### src/rtl/serial_pkg.sv
// Shared definitions for the serial transmit/receive pair.
package serial_pkg;

    localparam int SERIAL_WIDTH = 8;

    typedef enum logic {
        IDLE  = 1'b0,
        SHIFT = 1'b1
    } ser_state_t;

endpackage

### src/rtl/bit_counter.sv
// Modulo-WIDTH up-counter with synchronous clear and terminal-count flag.
module bit_counter #(
    parameter int WIDTH = 8
) (
    input  logic                     clk,
    input  logic                     rst_n,
    input  logic                     clr,
    input  logic                     en,
    output logic [$clog2(WIDTH)-1:0] cnt,
    output logic                     tc
);

    localparam int CW = $clog2(WIDTH);
    localparam logic [CW-1:0] LAST = CW'(WIDTH - 1);

    always_ff @(posedge clk or negedge rst_n) begin
        if (!rst_n) begin
            cnt <= '0;
        end else if (clr) begin
            cnt <= '0;
        end else if (en) begin
            cnt <= (cnt == LAST) ? '0 : cnt + 1'b1;
        end
    end

    assign tc = (cnt == LAST);

endmodule

### src/rtl/serial_tx_piso.sv
// Parallel-in serial-out transmitter: shifts a WIDTH-bit word out MSB first,
// chaining frames back-to-back when a new word is offered on the last bit.
module serial_tx_piso
    import serial_pkg::*;
#(
    parameter int WIDTH = SERIAL_WIDTH
) (
    input  logic             clk,
    input  logic             rst_n,
    input  logic [WIDTH-1:0] din,
    input  logic             din_valid,
    output logic             din_ready,
    output logic             sout,
    output logic             sout_valid,
    output logic             sout_last
);

    localparam int CW = $clog2(WIDTH);

    ser_state_t       state;
    ser_state_t       next_state;
    logic [WIDTH-1:0] shreg;
    logic [CW-1:0]    cnt;
    logic             tc;
    logic             accept;

    // Handshake: a word transfers on a rising edge where din_valid and
    // din_ready are both high; din_ready depends on registered state only.
    assign accept = din_valid && din_ready;

    always_ff @(posedge clk or negedge rst_n) begin
        if (!rst_n) begin
            state <= IDLE;
        end else begin
            state <= next_state;
        end
    end

    always_comb begin
        next_state = state;
        case (state)
            IDLE:    if (accept) next_state = SHIFT;
            SHIFT:   if (tc && !accept) next_state = IDLE;
            default: next_state = IDLE;
        endcase
    end

    always_comb begin
        din_ready  = 1'b0;
        sout       = 1'b0;
        sout_valid = 1'b0;
        sout_last  = 1'b0;
        case (state)
            IDLE: begin
                din_ready = 1'b1;
            end
            SHIFT: begin
                din_ready  = tc;
                sout       = shreg[WIDTH-1];
                sout_valid = 1'b1;
                sout_last  = tc;
            end
            default: begin
                din_ready = 1'b0;
            end
        endcase
    end

    always_ff @(posedge clk or negedge rst_n) begin
        if (!rst_n) begin
            shreg <= '0;
        end else if (accept) begin
            shreg <= din;
        end else if (state == SHIFT) begin
            shreg <= {shreg[WIDTH-2:0], 1'b0};
        end
    end

    // Clearing on accept restarts a chained frame; plain wrap handles the return to IDLE.
    bit_counter #(
        .WIDTH (WIDTH)
    ) u_bit_counter (
        .clk   (clk),
        .rst_n (rst_n),
        .clr   (accept),
        .en    (state == SHIFT),
        .cnt   (cnt),
        .tc    (tc)
    );

endmodule

### config.mk
export PLATFORM = asap7
export DESIGN_NAME = serial_tx_piso
export DESIGN_NICKNAME = d
export VERILOG_FILES = /design/src/rtl/serial_pkg.sv /design/src/rtl/bit_counter.sv /design/src/rtl/serial_tx_piso.sv
export SDC_FILE = /design/constraint.sdc
export NUM_CORES = 1
export LEC_CHECK = 0
export BUFFER_PORTS_ARGS = -buffer_cell BUFx2_ASAP7_75t_R
export CORE_AREA = 1 1 5.1 5.3
export CORNER = TC
export DETAILED_ROUTE_END_ITERATION = 8
export DIE_AREA = 0 0 6.1 6.3
export PLACE_DENSITY = 0.75
export SLEW_MARGIN = 10
export SYNTH_ARGS = -nofsm -noshare
export SYNTH_HDL_FRONTEND = slang
export SYNTH_SLANG_ARGS = --single-unit
### constraint.sdc
# times in ps, capacitances in fF
create_clock -name clk -period 285 [get_ports clk]
set_input_delay 28.5 -clock clk [delete_from_list [all_inputs] [get_ports clk]]
set_output_delay 28.5 -clock clk [all_outputs]
set_load 3 [all_outputs]
Yosys cells after proc, flatten, opt, wreduce, memory -nomap -nowiden. Index checks and enable logic that the tools add are counted.

Bits of input ports: 11. Output and inout bits: 4. Logic and storage cells: 22. Register bits: 12.

Muxes and demuxes: 12. $add $sub $neg: 1. Equality and inequality tests: 1. Bitwise operators: 1. Reduce and logical (&&, ||, !) cells: 4.

Operators with widths (number): 2-to-1 mux 8 bit (2); 2-to-1 mux 3 bit (3); 2-to-1 mux 1 bit (5); one-hot mux 1 bit (2 select lines) (2); adder 3 x 1 -> 3 bit (second input constant) (1); == test 3 bit (second input constant) (1); logical AND 1 bit (2); nonzero test 2 bit (1); logical NOT 1 bit (1); NOT 1 bit (1).

Longest topological paths before layout. Gate-level depths: netlist (run 1).

Depth in word-level cells: 7. Mapped depth: 3. Depth with buffers taken out: 3.

Hierarchy. A second synthesis (run 1) with hierarchy kept.

Cells, all modules: 76. Area total of the unflattened synthesis: 10.483 um2.

By module, submodules not included: serial_tx_piso (area an instance 8.019 um2, instances 1, cells each 58); bit_counter (area an instance 2.464 um2, instances 1, cells each 18).

Worst setup path before layout (run 1). OpenSTA, ideal clock, no wires.

Path type: flip-flop to flip-flop. From: register u_bit_counter.cnt[0]. To: register shreg[2]. Clock period less this slack: 207.4 ps. Setup time: 8.5 ps. Setup slack: 77.6 ps. Cell stages (with the launch flop): 4. Data required time: 276.5 ps. Arrival time: 198.9 ps. Cells stage by stage: DFFASRHQNx1 -> OR3x2 -> OA21x2 -> AO222x2.

Longest elaborated chain between the ends: 4.

RTL lines: from (decl) (RTL line bit_counter.sv:9) `output logic [$clog2(WIDTH)-1:0] cnt,`; from (signal assigned) (RTL line bit_counter.sv:22) `cnt <= (cnt == LAST) ? '0 : cnt + 1'b1;`; == test 3 bit (*) (RTL line bit_counter.sv:26) `assign tc = (cnt == LAST);`; one-hot mux 1 bit (2 select lines) (*) (RTL line serial_tx_piso.sv:53) `case (state)`; logical AND 1 bit (*) (RTL line serial_tx_piso.sv:29) `assign accept = din_valid && din_ready;`; 2-to-1 mux 8 bit or nonzero test 2 bit (tied branches); to (signal assigned) (RTL line serial_tx_piso.sv:73) `shreg <= din;`; to (signal assigned) (RTL line serial_tx_piso.sv:75) `shreg <= {shreg[WIDTH-2:0], 1'b0};`; to (decl) (RTL line serial_tx_piso.sv:22) `logic [WIDTH-1:0] shreg;`.

Every way passes the cells marked *; elsewhere a longest branch is shown, timed or not. A chain may end at the register's enable or synchronous reset.

Worst setup path in the final report (run 1).
From: register u_bit_counter.cnt[0]. To: output port din_ready.

Longest elaborated chain between the ends: 2.

RTL lines: == test 3 bit (RTL line bit_counter.sv:26); one-hot mux 1 bit (2 select lines) (RTL line serial_tx_piso.sv:53); to (decl) (RTL line serial_tx_piso.sv:12) `output logic din_ready,`.

No other way between the ends.

==> results of run 1 <==
-- registers in the layout, summed over array words and instances (netlist names) --
signal and cells:
state 1, u_bit_counter.cnt 3, shreg 8
-- worst min-delay path by stage --
stage / startpoint / end / slack, ps
5_1_grt: rst_n / u_bit_counter.cnt[0] / 0.3
3_3_place_gp: rst_n / u_bit_counter.cnt[0] / 34
4_1_cts: rst_n / u_bit_counter.cnt[0] / 0.9
2_1_floorplan: rst_n / shreg[0] / 7
3_5_place_dp: rst_n / u_bit_counter.cnt[0] / 34
6_report: rst_n / u_bit_counter.cnt[0] / 0.3
-- through the flow --
stage,utilization,std cells,area [um2],hold WS (ps)
floorplan,-,59,8.50,7.34
global placement,0.634,103,10.4,33.6
detailed placement,0.634,103,10.4,33.8
CTS,0.662,108,10.9,0.888
global route,0.662,108,10.9,0.345
finish,0.662,108,10.9,0.309
-- area by class of cell --
class | count | area, um2 | share of cell area
Tap cell | 30 | 0.875 | 0.0805
Sequential cell | 12 | 4.55 | 0.419
Clock buffer | 4 | 0.394 | 0.0362
Timing Repair Buffer | 15 | 1.09 | 0.101
Tie cell | 12 | 0.525 | 0.0483
Inverter | 12 | 0.539 | 0.0497
Multi-Input combinational cell | 23 | 2.89 | 0.266
-- critical path: stages (launching register included) --
cell         delay (ps)
DFFASRHQNx1          79
OR3x2                54
NAND2x1              15
BUFx2                26
-- layout by cell type, fill, tap and decap left out --
| cell | synthesis | layout |
|---|---|---|
| AO222x2 | 7 | 7 |
| AND2x2 | 1 | 1 |
| AO32x1 | 2 | 2 |
| INVx2 | 1 | 1 |
| AOI21x1 | 1 | 1 |
| INVx1 | 11 | 11 |
| NAND2x1 | 1 | 1 |
| OA21x2 | 1 | 1 |
| BUFx2 | 0 | 18 |
| BUFx8 | 0 | 1 |
| DFFASRHQNx1 | 12 | 12 |
| TIEHIx1 | 1 | 12 |
| NOR2x1 | 3 | 3 |
| OR3x2 | 1 | 1 |
| AO22x1 | 1 | 1 |
| AO21x1 | 2 | 2 |
| OAI21x1 | 1 | 1 |
| AND3x1 | 1 | 1 |
| XOR2x2 | 1 | 1 |
-- metal layers --
metal,routed length (um),vias up,GRT usage
M1,-,221,-
M7,0,-,0
M5,9,0,0.0272
M6,0,0,0
M2,51,325,0.110
M3,60,42,0.0724
M4,16,11,0.0298
-- power breakdown --
| part | switching, uW | internal (uW) | leakage [uW] |
|---|---|---|---|
| logic | 44.4 | 47.6 | 0.00407 |
| registers | 16.8 | 74.7 | 0.00198 |
| clock network | 16.3 | 22.5 | 0.000443 |
-- cell families (layout without fill, tap and decap cells) --
logic type / count (synthesis) / in the layout
AOI/OAI and AO/OA: 15 / 15
DFF: 12 / 12
buffers and inverters: 12 / 31
and+or+nand+nor: 7 / 7
other: 1 / 12
xor gates and xnor gates: 1 / 1
==> impl_metrics.csv, run 1 <==
group,metric,value,unit
global_routing,grt_max_degree,13,
clock_tree,cts-root-buf,"BUFx2",
detailed_routing,vias_per_cell,5.55,
finish,final_nets,90,
timing,period_share,0.854,
timing,fin_ws,41.7,ps
yosys,ys_top_cells_by_count,"DFFASRHQNx1 (12), INVx1 (11), AO222x2 (7)",
finish,antenna_cells,0,
yosys,synth_comb_area_leader,"compound AO/OA/AOI/OAI gates",
setup_path,critPathArrivalTime,215,ps
finish,final_layout_size_suffix_gt1_frac,0.397,
clock_tree,cts_max_level,1,
yosys,yosysWarnings,1,
clock_tree,ctsResizeCount,0,
global_routing,grt_first_pass_wirelength,229,um
setup_path,cp_max_fo,6,
floorplan,io_pins,15,
global_routing,grt-ovfl-total,0,
yosys,synth.most_common_cell,"DFFASRHQNx1",
detailed_routing,wl_per_cell,1.27,um
yosys,synth_simple_gate_area_share,0.0782,
setup_path,reg2reg_from,"u_bit_counter.cnt[0]",
yosys,synthTopCellsByArea,"DFFASRHQNx1 (57%), AO222x2 (15%), INVx1 (6.0%), NOR2x1 (3.3%), AO32x1 (2.9%)",
global_routing,grt_pass1_vias,568,
timing,max_slew_margin,0.801,
clock_tree,clk_pin_slew_worst_paths,23,ps
yosys,synthAdderAreaFrac,0,
yosys,ys_types,17,
timing,final-setup-viol-count,0,
floorplan,die_area,38.4,um2
yosys,syn_avg_cell_area,0.167,um2
setup_path,r2r-end,"shreg[3]",
clock_tree,tritoncts,"built",
power_and_ir_drop,power_density,20500,mW/mm2
detailed_routing,ant_nets,0,
timing,fin_crit,243,ps
yosys,synth_xor_area_frac,0.0200,
setup_path,cp.required,257,ps
global_routing,grt.total_usage,0.0473,
power_and_ir_drop,p_total,222,uW
power_and_ir_drop,p_leak,0.00650,uW
placement,gp_congestion,0.484,
timing,fin_tns_setup,0,ps
finish,areaGrowthSynthToFinish,35.5,%
setup_path,critPathKind,"flop to output port",
timing,max_slew.worst_pin.slew,63.6,ps
yosys,synth_compound_area_frac,0.262,
timing,hold_violations,0,
detailed_routing,drc_errors,0,
floorplan,core_area,16.4,um2
floorplan,fp.dieW,6.10,um
setup_path,ff2ff_path_depth,3,
job,cap_violations,0,
yosys,ys_seq_area_frac,0.567,
setup_path,end_kind,"output port",
clock_tree,cts_setup_buffers,0,
placement,place_ws,67.5,ps
setup_path,setup.worst_path.end,"din_ready",
detailed_routing,drt_iter0_drc,8,
detailed_routing,num_vias,599,
min_path,holdCritPathClass,"input port to asynchronous set/reset pin",
clock_tree,clock_latency,40,ps
timing,fin_skew,2.66,ps
setup_path,reg2reg_slack,62,ps
clock_tree,hold_buffers,1,
timing,fmax,4110,MHz
detailed_routing,wirelength,137,um
yosys,syn-instance-count,48,
yosys,ys_ff_latch,12,
clock_tree,clkSinkCount,12,
clock_tree,cts_buffers,3,
floorplan,core.rowCount,15,
timing,rsz0062_at_grt,"false",
yosys,synthArstFlopShare,1.00,
setup_path,worstSetupStartpointType,"flop",
placement,port_buffers,14,
yosys,synthFlopType,"DFFASRHQNx1",
clock_tree,clockBufferDepth,2,
yosys,yosys.area.top_type,"DFFASRHQNx1",
placement,place_hpwl,103,um
detailed_routing,first_pass_iters,2,
finish,fill_cells,94,
floorplan,start_util,0.489,
timing,drv_slew,0,
setup_path,crit_path_start,"u_bit_counter.cnt[0]",
status,run_status,"finished, final reports clean",
yosys,synth_top_area_share,0.567,
yosys,syn-cell-area,8.02,um2
power_and_ir_drop,peakVddDrop,5440,uV
floorplan,die_h,6.30,um
Note: power is estimated with default switching activity, not from simulation.
==> run 2, diff against run 1 <==
- CTS_BUF_LIST: default -> BUFx8_ASAP7_75t_R
- clock period: 285 -> 293 ps (I/O delays scaled with it)
==> run 2 against run 1 <==
Register-to-register slack improved by 11 ps. Critical path depth unchanged. Clock-buffer cell count stayed put. Largest power group unchanged. Clock skew is 1.6 ps lower. Die area did not move. Highest routed layer unchanged. Worst setup slack gained 7.4 ps. Hold slack gained 5.6 ps.
==> impl_metrics.csv, run 2 (synthesis results as in run 1) <==
group,metric,value,unit
global_routing,grt_pass1_vias,583,
clock_tree,cts-root-buf,"BUFx8",
finish,final_cell_mix,"BUFx2 (15), DFFASRHQNx1 (12), TIEHIx1 (12)",
timing,drv_slew,0,
timing,hold_slack,5.94,ps
job,cap_violations,0,
placement,gp_congestion,0.484,
clock_tree,clk_pin_slew_worst_paths,12,ps
timing,fin_ws,49.1,ps
detailed_routing,vias_per_cell,5.61,
timing,max_slew_margin,0.803,
power_and_ir_drop,p_leak,0.00701,uW
setup_path,critPathArrivalTime,215,ps
global_routing,grt.total_usage,0.0502,
placement,place_hpwl,101,um
clock_tree,cts_buffers,3,
detailed_routing,num_vias,606,
finish,final_nets,90,
min_path,holdCritPathClass,"input port to asynchronous set/reset pin",
timing,period_share,0.833,
detailed_routing,ant_nets,0,
timing,final-setup-viol-count,0,
floorplan,die_h,6.30,um
global_routing,grt_first_pass_wirelength,239,um
finish,areaGrowthSynthToFinish,39.3,%
detailed_routing,first_pass_iters,2,
finish,largest_register_ffs,8,
finish,final_common_cell,"BUFx2",
setup_path,max_stage_delay,76,ps
detailed_routing,wl_per_cell,1.35,um
setup_path,cp_max_fo,6,
floorplan,core_area,16.4,um2
status,run_status,"finished, final reports clean",
floorplan,io_pins,15,
clock_tree,clkSinkCount,12,
timing,hold_violations,0,
clock_tree,tritoncts,"built",
global_routing,grt-ovfl-total,0,
timing,max_slew.worst_pin.slew,63.2,ps
setup_path,end_kind,"output port",
finish,regMostFlops,"shreg",
detailed_routing,wirelength,146,um
global_routing,grt_max_degree,13,
setup_path,crit_chain,"OR3x2 > NOR2x1 > BUFx2",
floorplan,core.rowCount,15,
setup_path,cp_slowest_cell,"DFFASRHQNx1",
finish,final_layout_size_suffix_gt1_frac,0.397,
timing,rsz0062_at_grt,"false",
setup_path,critPathKind,"flop to output port",
floorplan,die_area,38.4,um2
setup_path,cp.required,264,ps
power_and_ir_drop,p_total,243,uW
power_and_ir_drop,peakVddDrop,6150,uV
timing,fin_skew,1.02,ps
placement,place_ws,76.0,ps
timing,fmax,4100,MHz
timing,fin_crit,244,ps
setup_path,worstSetupStartpointType,"flop",
clock_tree,clock_latency,42,ps
clock_tree,clockBufferDepth,2,
timing,fin_tns_setup,0,ps
finish,reg_top3,"shreg (8), u_bit_counter.cnt (3), state (1)",
floorplan,fp.dieW,6.10,um
detailed_routing,drc_errors,0,
power_and_ir_drop,power_density,21700,mW/mm2
clock_tree,cts_max_level,1,
detailed_routing,drt_iter0_drc,10,
finish,antenna_cells,0,
floorplan,start_util,0.489,
placement,port_buffers,14,
==> run 2: cell count changes in the layout (fill, tap and decap cells not counted) <==
cell	before	now
BUFx8	1	4
BUFx2	18	15
==> run 2: worst max-delay path, delay by kind of cell, from the launching register on <==
kind | cells | cell delay [ps]
DFF | 1 | 76
buffers and inverters | 1 | 26
and+or+nand+nor | 2 | 70
==> run 2: stage by stage <==
stage / area (um2) / util / cells
finish: 11.2 / 0.681 / 108
global route: 11.2 / 0.681 / 108
CTS: 11.2 / 0.681 / 108
detailed placement: 10.4 / 0.634 / 103
global placement: 10.4 / 0.634 / 103
floorplan: 8.50 / - / 59
==> run 2: path summary, 6_finish.rpt <==
kind                                           start                    to  slack [ps]  depth (start not counted)
worst min register to register              shreg[0]              shreg[0]          72                          2
min in group clk                              din[0]              shreg[0]           6                          2
max in group asynchronous                      rst_n              shreg[4]         273                          2
worst min-delay path                           rst_n  u_bit_counter.cnt[0]           6                          2
worst max register to register  u_bit_counter.cnt[0]              shreg[3]          73                          3
worst max-delay path            u_bit_counter.cnt[0]             sout_last          49                          3
==> run 2: routing by layer <==
| layer | up-vias | track usage | wire length [um] |
|---|---|---|---|
| M5 | 0 | 0.0403 | 12 |
| M6 | 0 | 0 | 0 |
| M1 | 221 | - | - |
| M3 | 46 | 0.0814 | 67 |
| M2 | 326 | 0.107 | 49 |
| M7 | - | 0 | 0 |
| M4 | 13 | 0.0241 | 16 |
==> run 2: area by class of cell <==
type | instances | area (um2)
clock buffer | 4 | 0.700
fill | 83 | 5.23
inverter | 12 | 0.539
multi-input combinational | 23 | 2.89
sequential | 12 | 4.55
tap | 30 | 0.875
tie | 12 | 0.525
timing repair buffer | 15 | 1.09
==> run 2: power by group <==
group          switching, uW  internal (uW)  total [uW]
sequential              16.3           73.2        89.5
clock                   17.1           46.0        63.1
combinational           43.8           46.3        90.2
==> run 2: repair_timing <==
item,4_1_cts,5_1_grt
endpoints found under the hold margin,12,0
setup buffers,0,0
hold buffers,1,0
gates resized for setup,0,0
==> run 3, diff against run 2 <==
- clock period: 293 -> 243 ps (I/O delays scaled with it)
==> run 3 against run 2 <==
Die area stayed put. Non-clock buffer count grew 3. Cell count is 1.9% higher. Via count fell by 1.8%. Worst setup slack got worse by 35 ps. Utilization increased by 0.53 points. First-iteration DRC count shrank 20%. Critical path type unchanged. Critical endpoint is now din_ready. Largest cell class unchanged. Highest routed layer unchanged.
==> impl_metrics.csv, run 3 (synthesis results as in run 1) <==
group,metric,value,unit
clock_tree,clock_latency,42,ps
job,cap_violations,0,
clock_tree,tritoncts,"built",
finish,fin_util,0.686,
timing,max_slew_margin,0.822,
floorplan,io_pins,15,
global_routing,grt-ovfl-total,0,
detailed_routing,wirelength,147,um
timing,fin_tns_setup,0,ps
detailed_routing,first_pass_iters,2,
clock_tree,clkSinkCount,12,
global_routing,grt_pass1_vias,528,
finish,final_layout_size_suffix_gt1_frac,0.413,
detailed_routing,wl_m4,16,um
timing,fin_skew,0.916,ps
power_and_ir_drop,p_leak,0.00714,uW
floorplan,start_util,0.489,
setup_path,cp_max_fo,6,
floorplan,fp.dieW,6.10,um
finish,reg_top3,"shreg (8), u_bit_counter.cnt (3), state (1)",
detailed_routing,ant_nets,0,
finish,final_cell_mix,"BUFx2 (15), DFFASRHQNx1 (12), TIEHIx1 (12)",
finish,antenna_cells,0,
timing,rsz0062_at_grt,"false",
detailed_routing,dr_wl_m3,65,um
global_routing,m4_usage,0.0264,
setup_path,critPathArrivalTime,205,ps
status,run_status,"finished, final reports clean",
detailed_routing,drt_iter0_drc,8,
clock_tree,cts_setup_buffers,0,
global_routing,grt_first_pass_wirelength,229,um
finish,final_nets,93,
floorplan,core.rowCount,15,
timing,final-setup-viol-count,0,
setup_path,worstSetupStartpointType,"flop",
timing,hold_slack,0.335,ps
power_and_ir_drop,p_total,287,uW
floorplan,die_h,6.30,um
setup_path,end_kind,"output port",
timing,drv_slew,0,
power_and_ir_drop,power_density,25500,mW/mm2
timing,fin_crit,229,ps
finish,instances_no_fill,110,
global_routing,m2_usage,0.107,
clock_tree,cts-root-buf,"BUFx8",
timing,fmax,4370,MHz
finish,regMostFlops,"shreg",
finish,areaGrowthSynthToFinish,40.4,%
setup_path,critPathKind,"flop to output port",
detailed_routing,vias_per_cell,5.41,
placement,place_hpwl,115,um
clock_tree,cts_buffers,3,
placement,placedCellCount,106,
detailed_routing,num_vias,595,
clock_tree,cts_max_level,1,
clock_tree,hold_buffers,1,
global_routing,grt.total_usage,0.0493,
power_and_ir_drop,peakVddDrop,6380,uV
placement,gp_congestion,0.482,
floorplan,core_area,16.4,um2
finish,final_common_cell,"BUFx2",
min_path,holdCritPathClass,"input port to asynchronous set/reset pin",
global_routing,grt_max_degree,13,
clock_tree,clk_pin_slew_worst_paths,11,ps
timing,max_slew.worst_pin.slew,56.8,ps
clock_tree,ctsResizeCount,0,
setup_path,cp.required,219,ps
timing,period_share,0.942,
clock_tree,clockBufferDepth,2,
finish,largest_register_ffs,8,
timing,hold_violations,0,
detailed_routing,drt-m2-wl,54,um
global_routing,grt.busiest_layer,"M2",
placement,port_buffers,14,
detailed_routing,wl_per_cell,1.34,um
global_routing,grt.m3_usage,0.0814,
floorplan,die_area,38.4,um2
detailed_routing,drc_errors,0,
==> run 3: layer usage <==
layer | vias to the layer above | share of wire
M2 | 313 | 0.37
M5 | 0 | 0.068
M1 | 226 | -
M4 | 13 | 0.11
M3 | 43 | 0.44
M7 | - | 0
M6 | 0 | 0
==> run 3: layout make-up <==
type,count,area [um2]
fillers,90,5.15
clock buffers,3,0.525
repair buffers,18,1.36
well taps,30,0.875
inverters,12,0.539
tie cells,12,0.525
multi-input cells,23,2.89
flip-flops and latches,12,4.55
==> run 3: path summary, 6_finish.rpt <==
path                            slack, ps                  from                   end  depth (start not counted)
worst min-delay path                  0.3                 rst_n  u_bit_counter.cnt[2]                          2
max in group asynchronous             230                 rst_n              shreg[4]                          2
worst max-delay path                   14  u_bit_counter.cnt[2]             din_ready                          3
min in group clk                        2                din[0]              shreg[0]                          2
worst min register to register         73              shreg[0]              shreg[0]                          2
worst max register to register         30  u_bit_counter.cnt[2]              shreg[3]                          3
==> run 3: worst max-delay path: stages, from the launching register on <==
cell and delay (ps):
DFFASRHQNx1 70, OR3x2 51, NAND2x1 15, BUFx2 25
==> run 3: report_power, final <==
part	switching, uW	leakage [uW]	internal [uW]	total [uW]
Clock	18.9	0.000716	41.8	60.7
Sequential	12.4	0.00198	88.2	101
Combinational	62.3	0.00444	63.8	126
Total	93.6	0.00714	194	287
==> run 3: metrics by stage <==
| step | setup slack (ps) | instance area, um2 |
|---|---|---|
| 2_1_floorplan | 35.6 | 8.50 |
| 3_3_place_gp | 36.4 | 10.7 |
| 3_5_place_dp | 32.3 | 10.7 |
| 4_1_cts | 14.2 | 11.3 |
| 5_1_grt | 9.14 | 11.3 |
| 6_report | 14.0 | 11.3 |
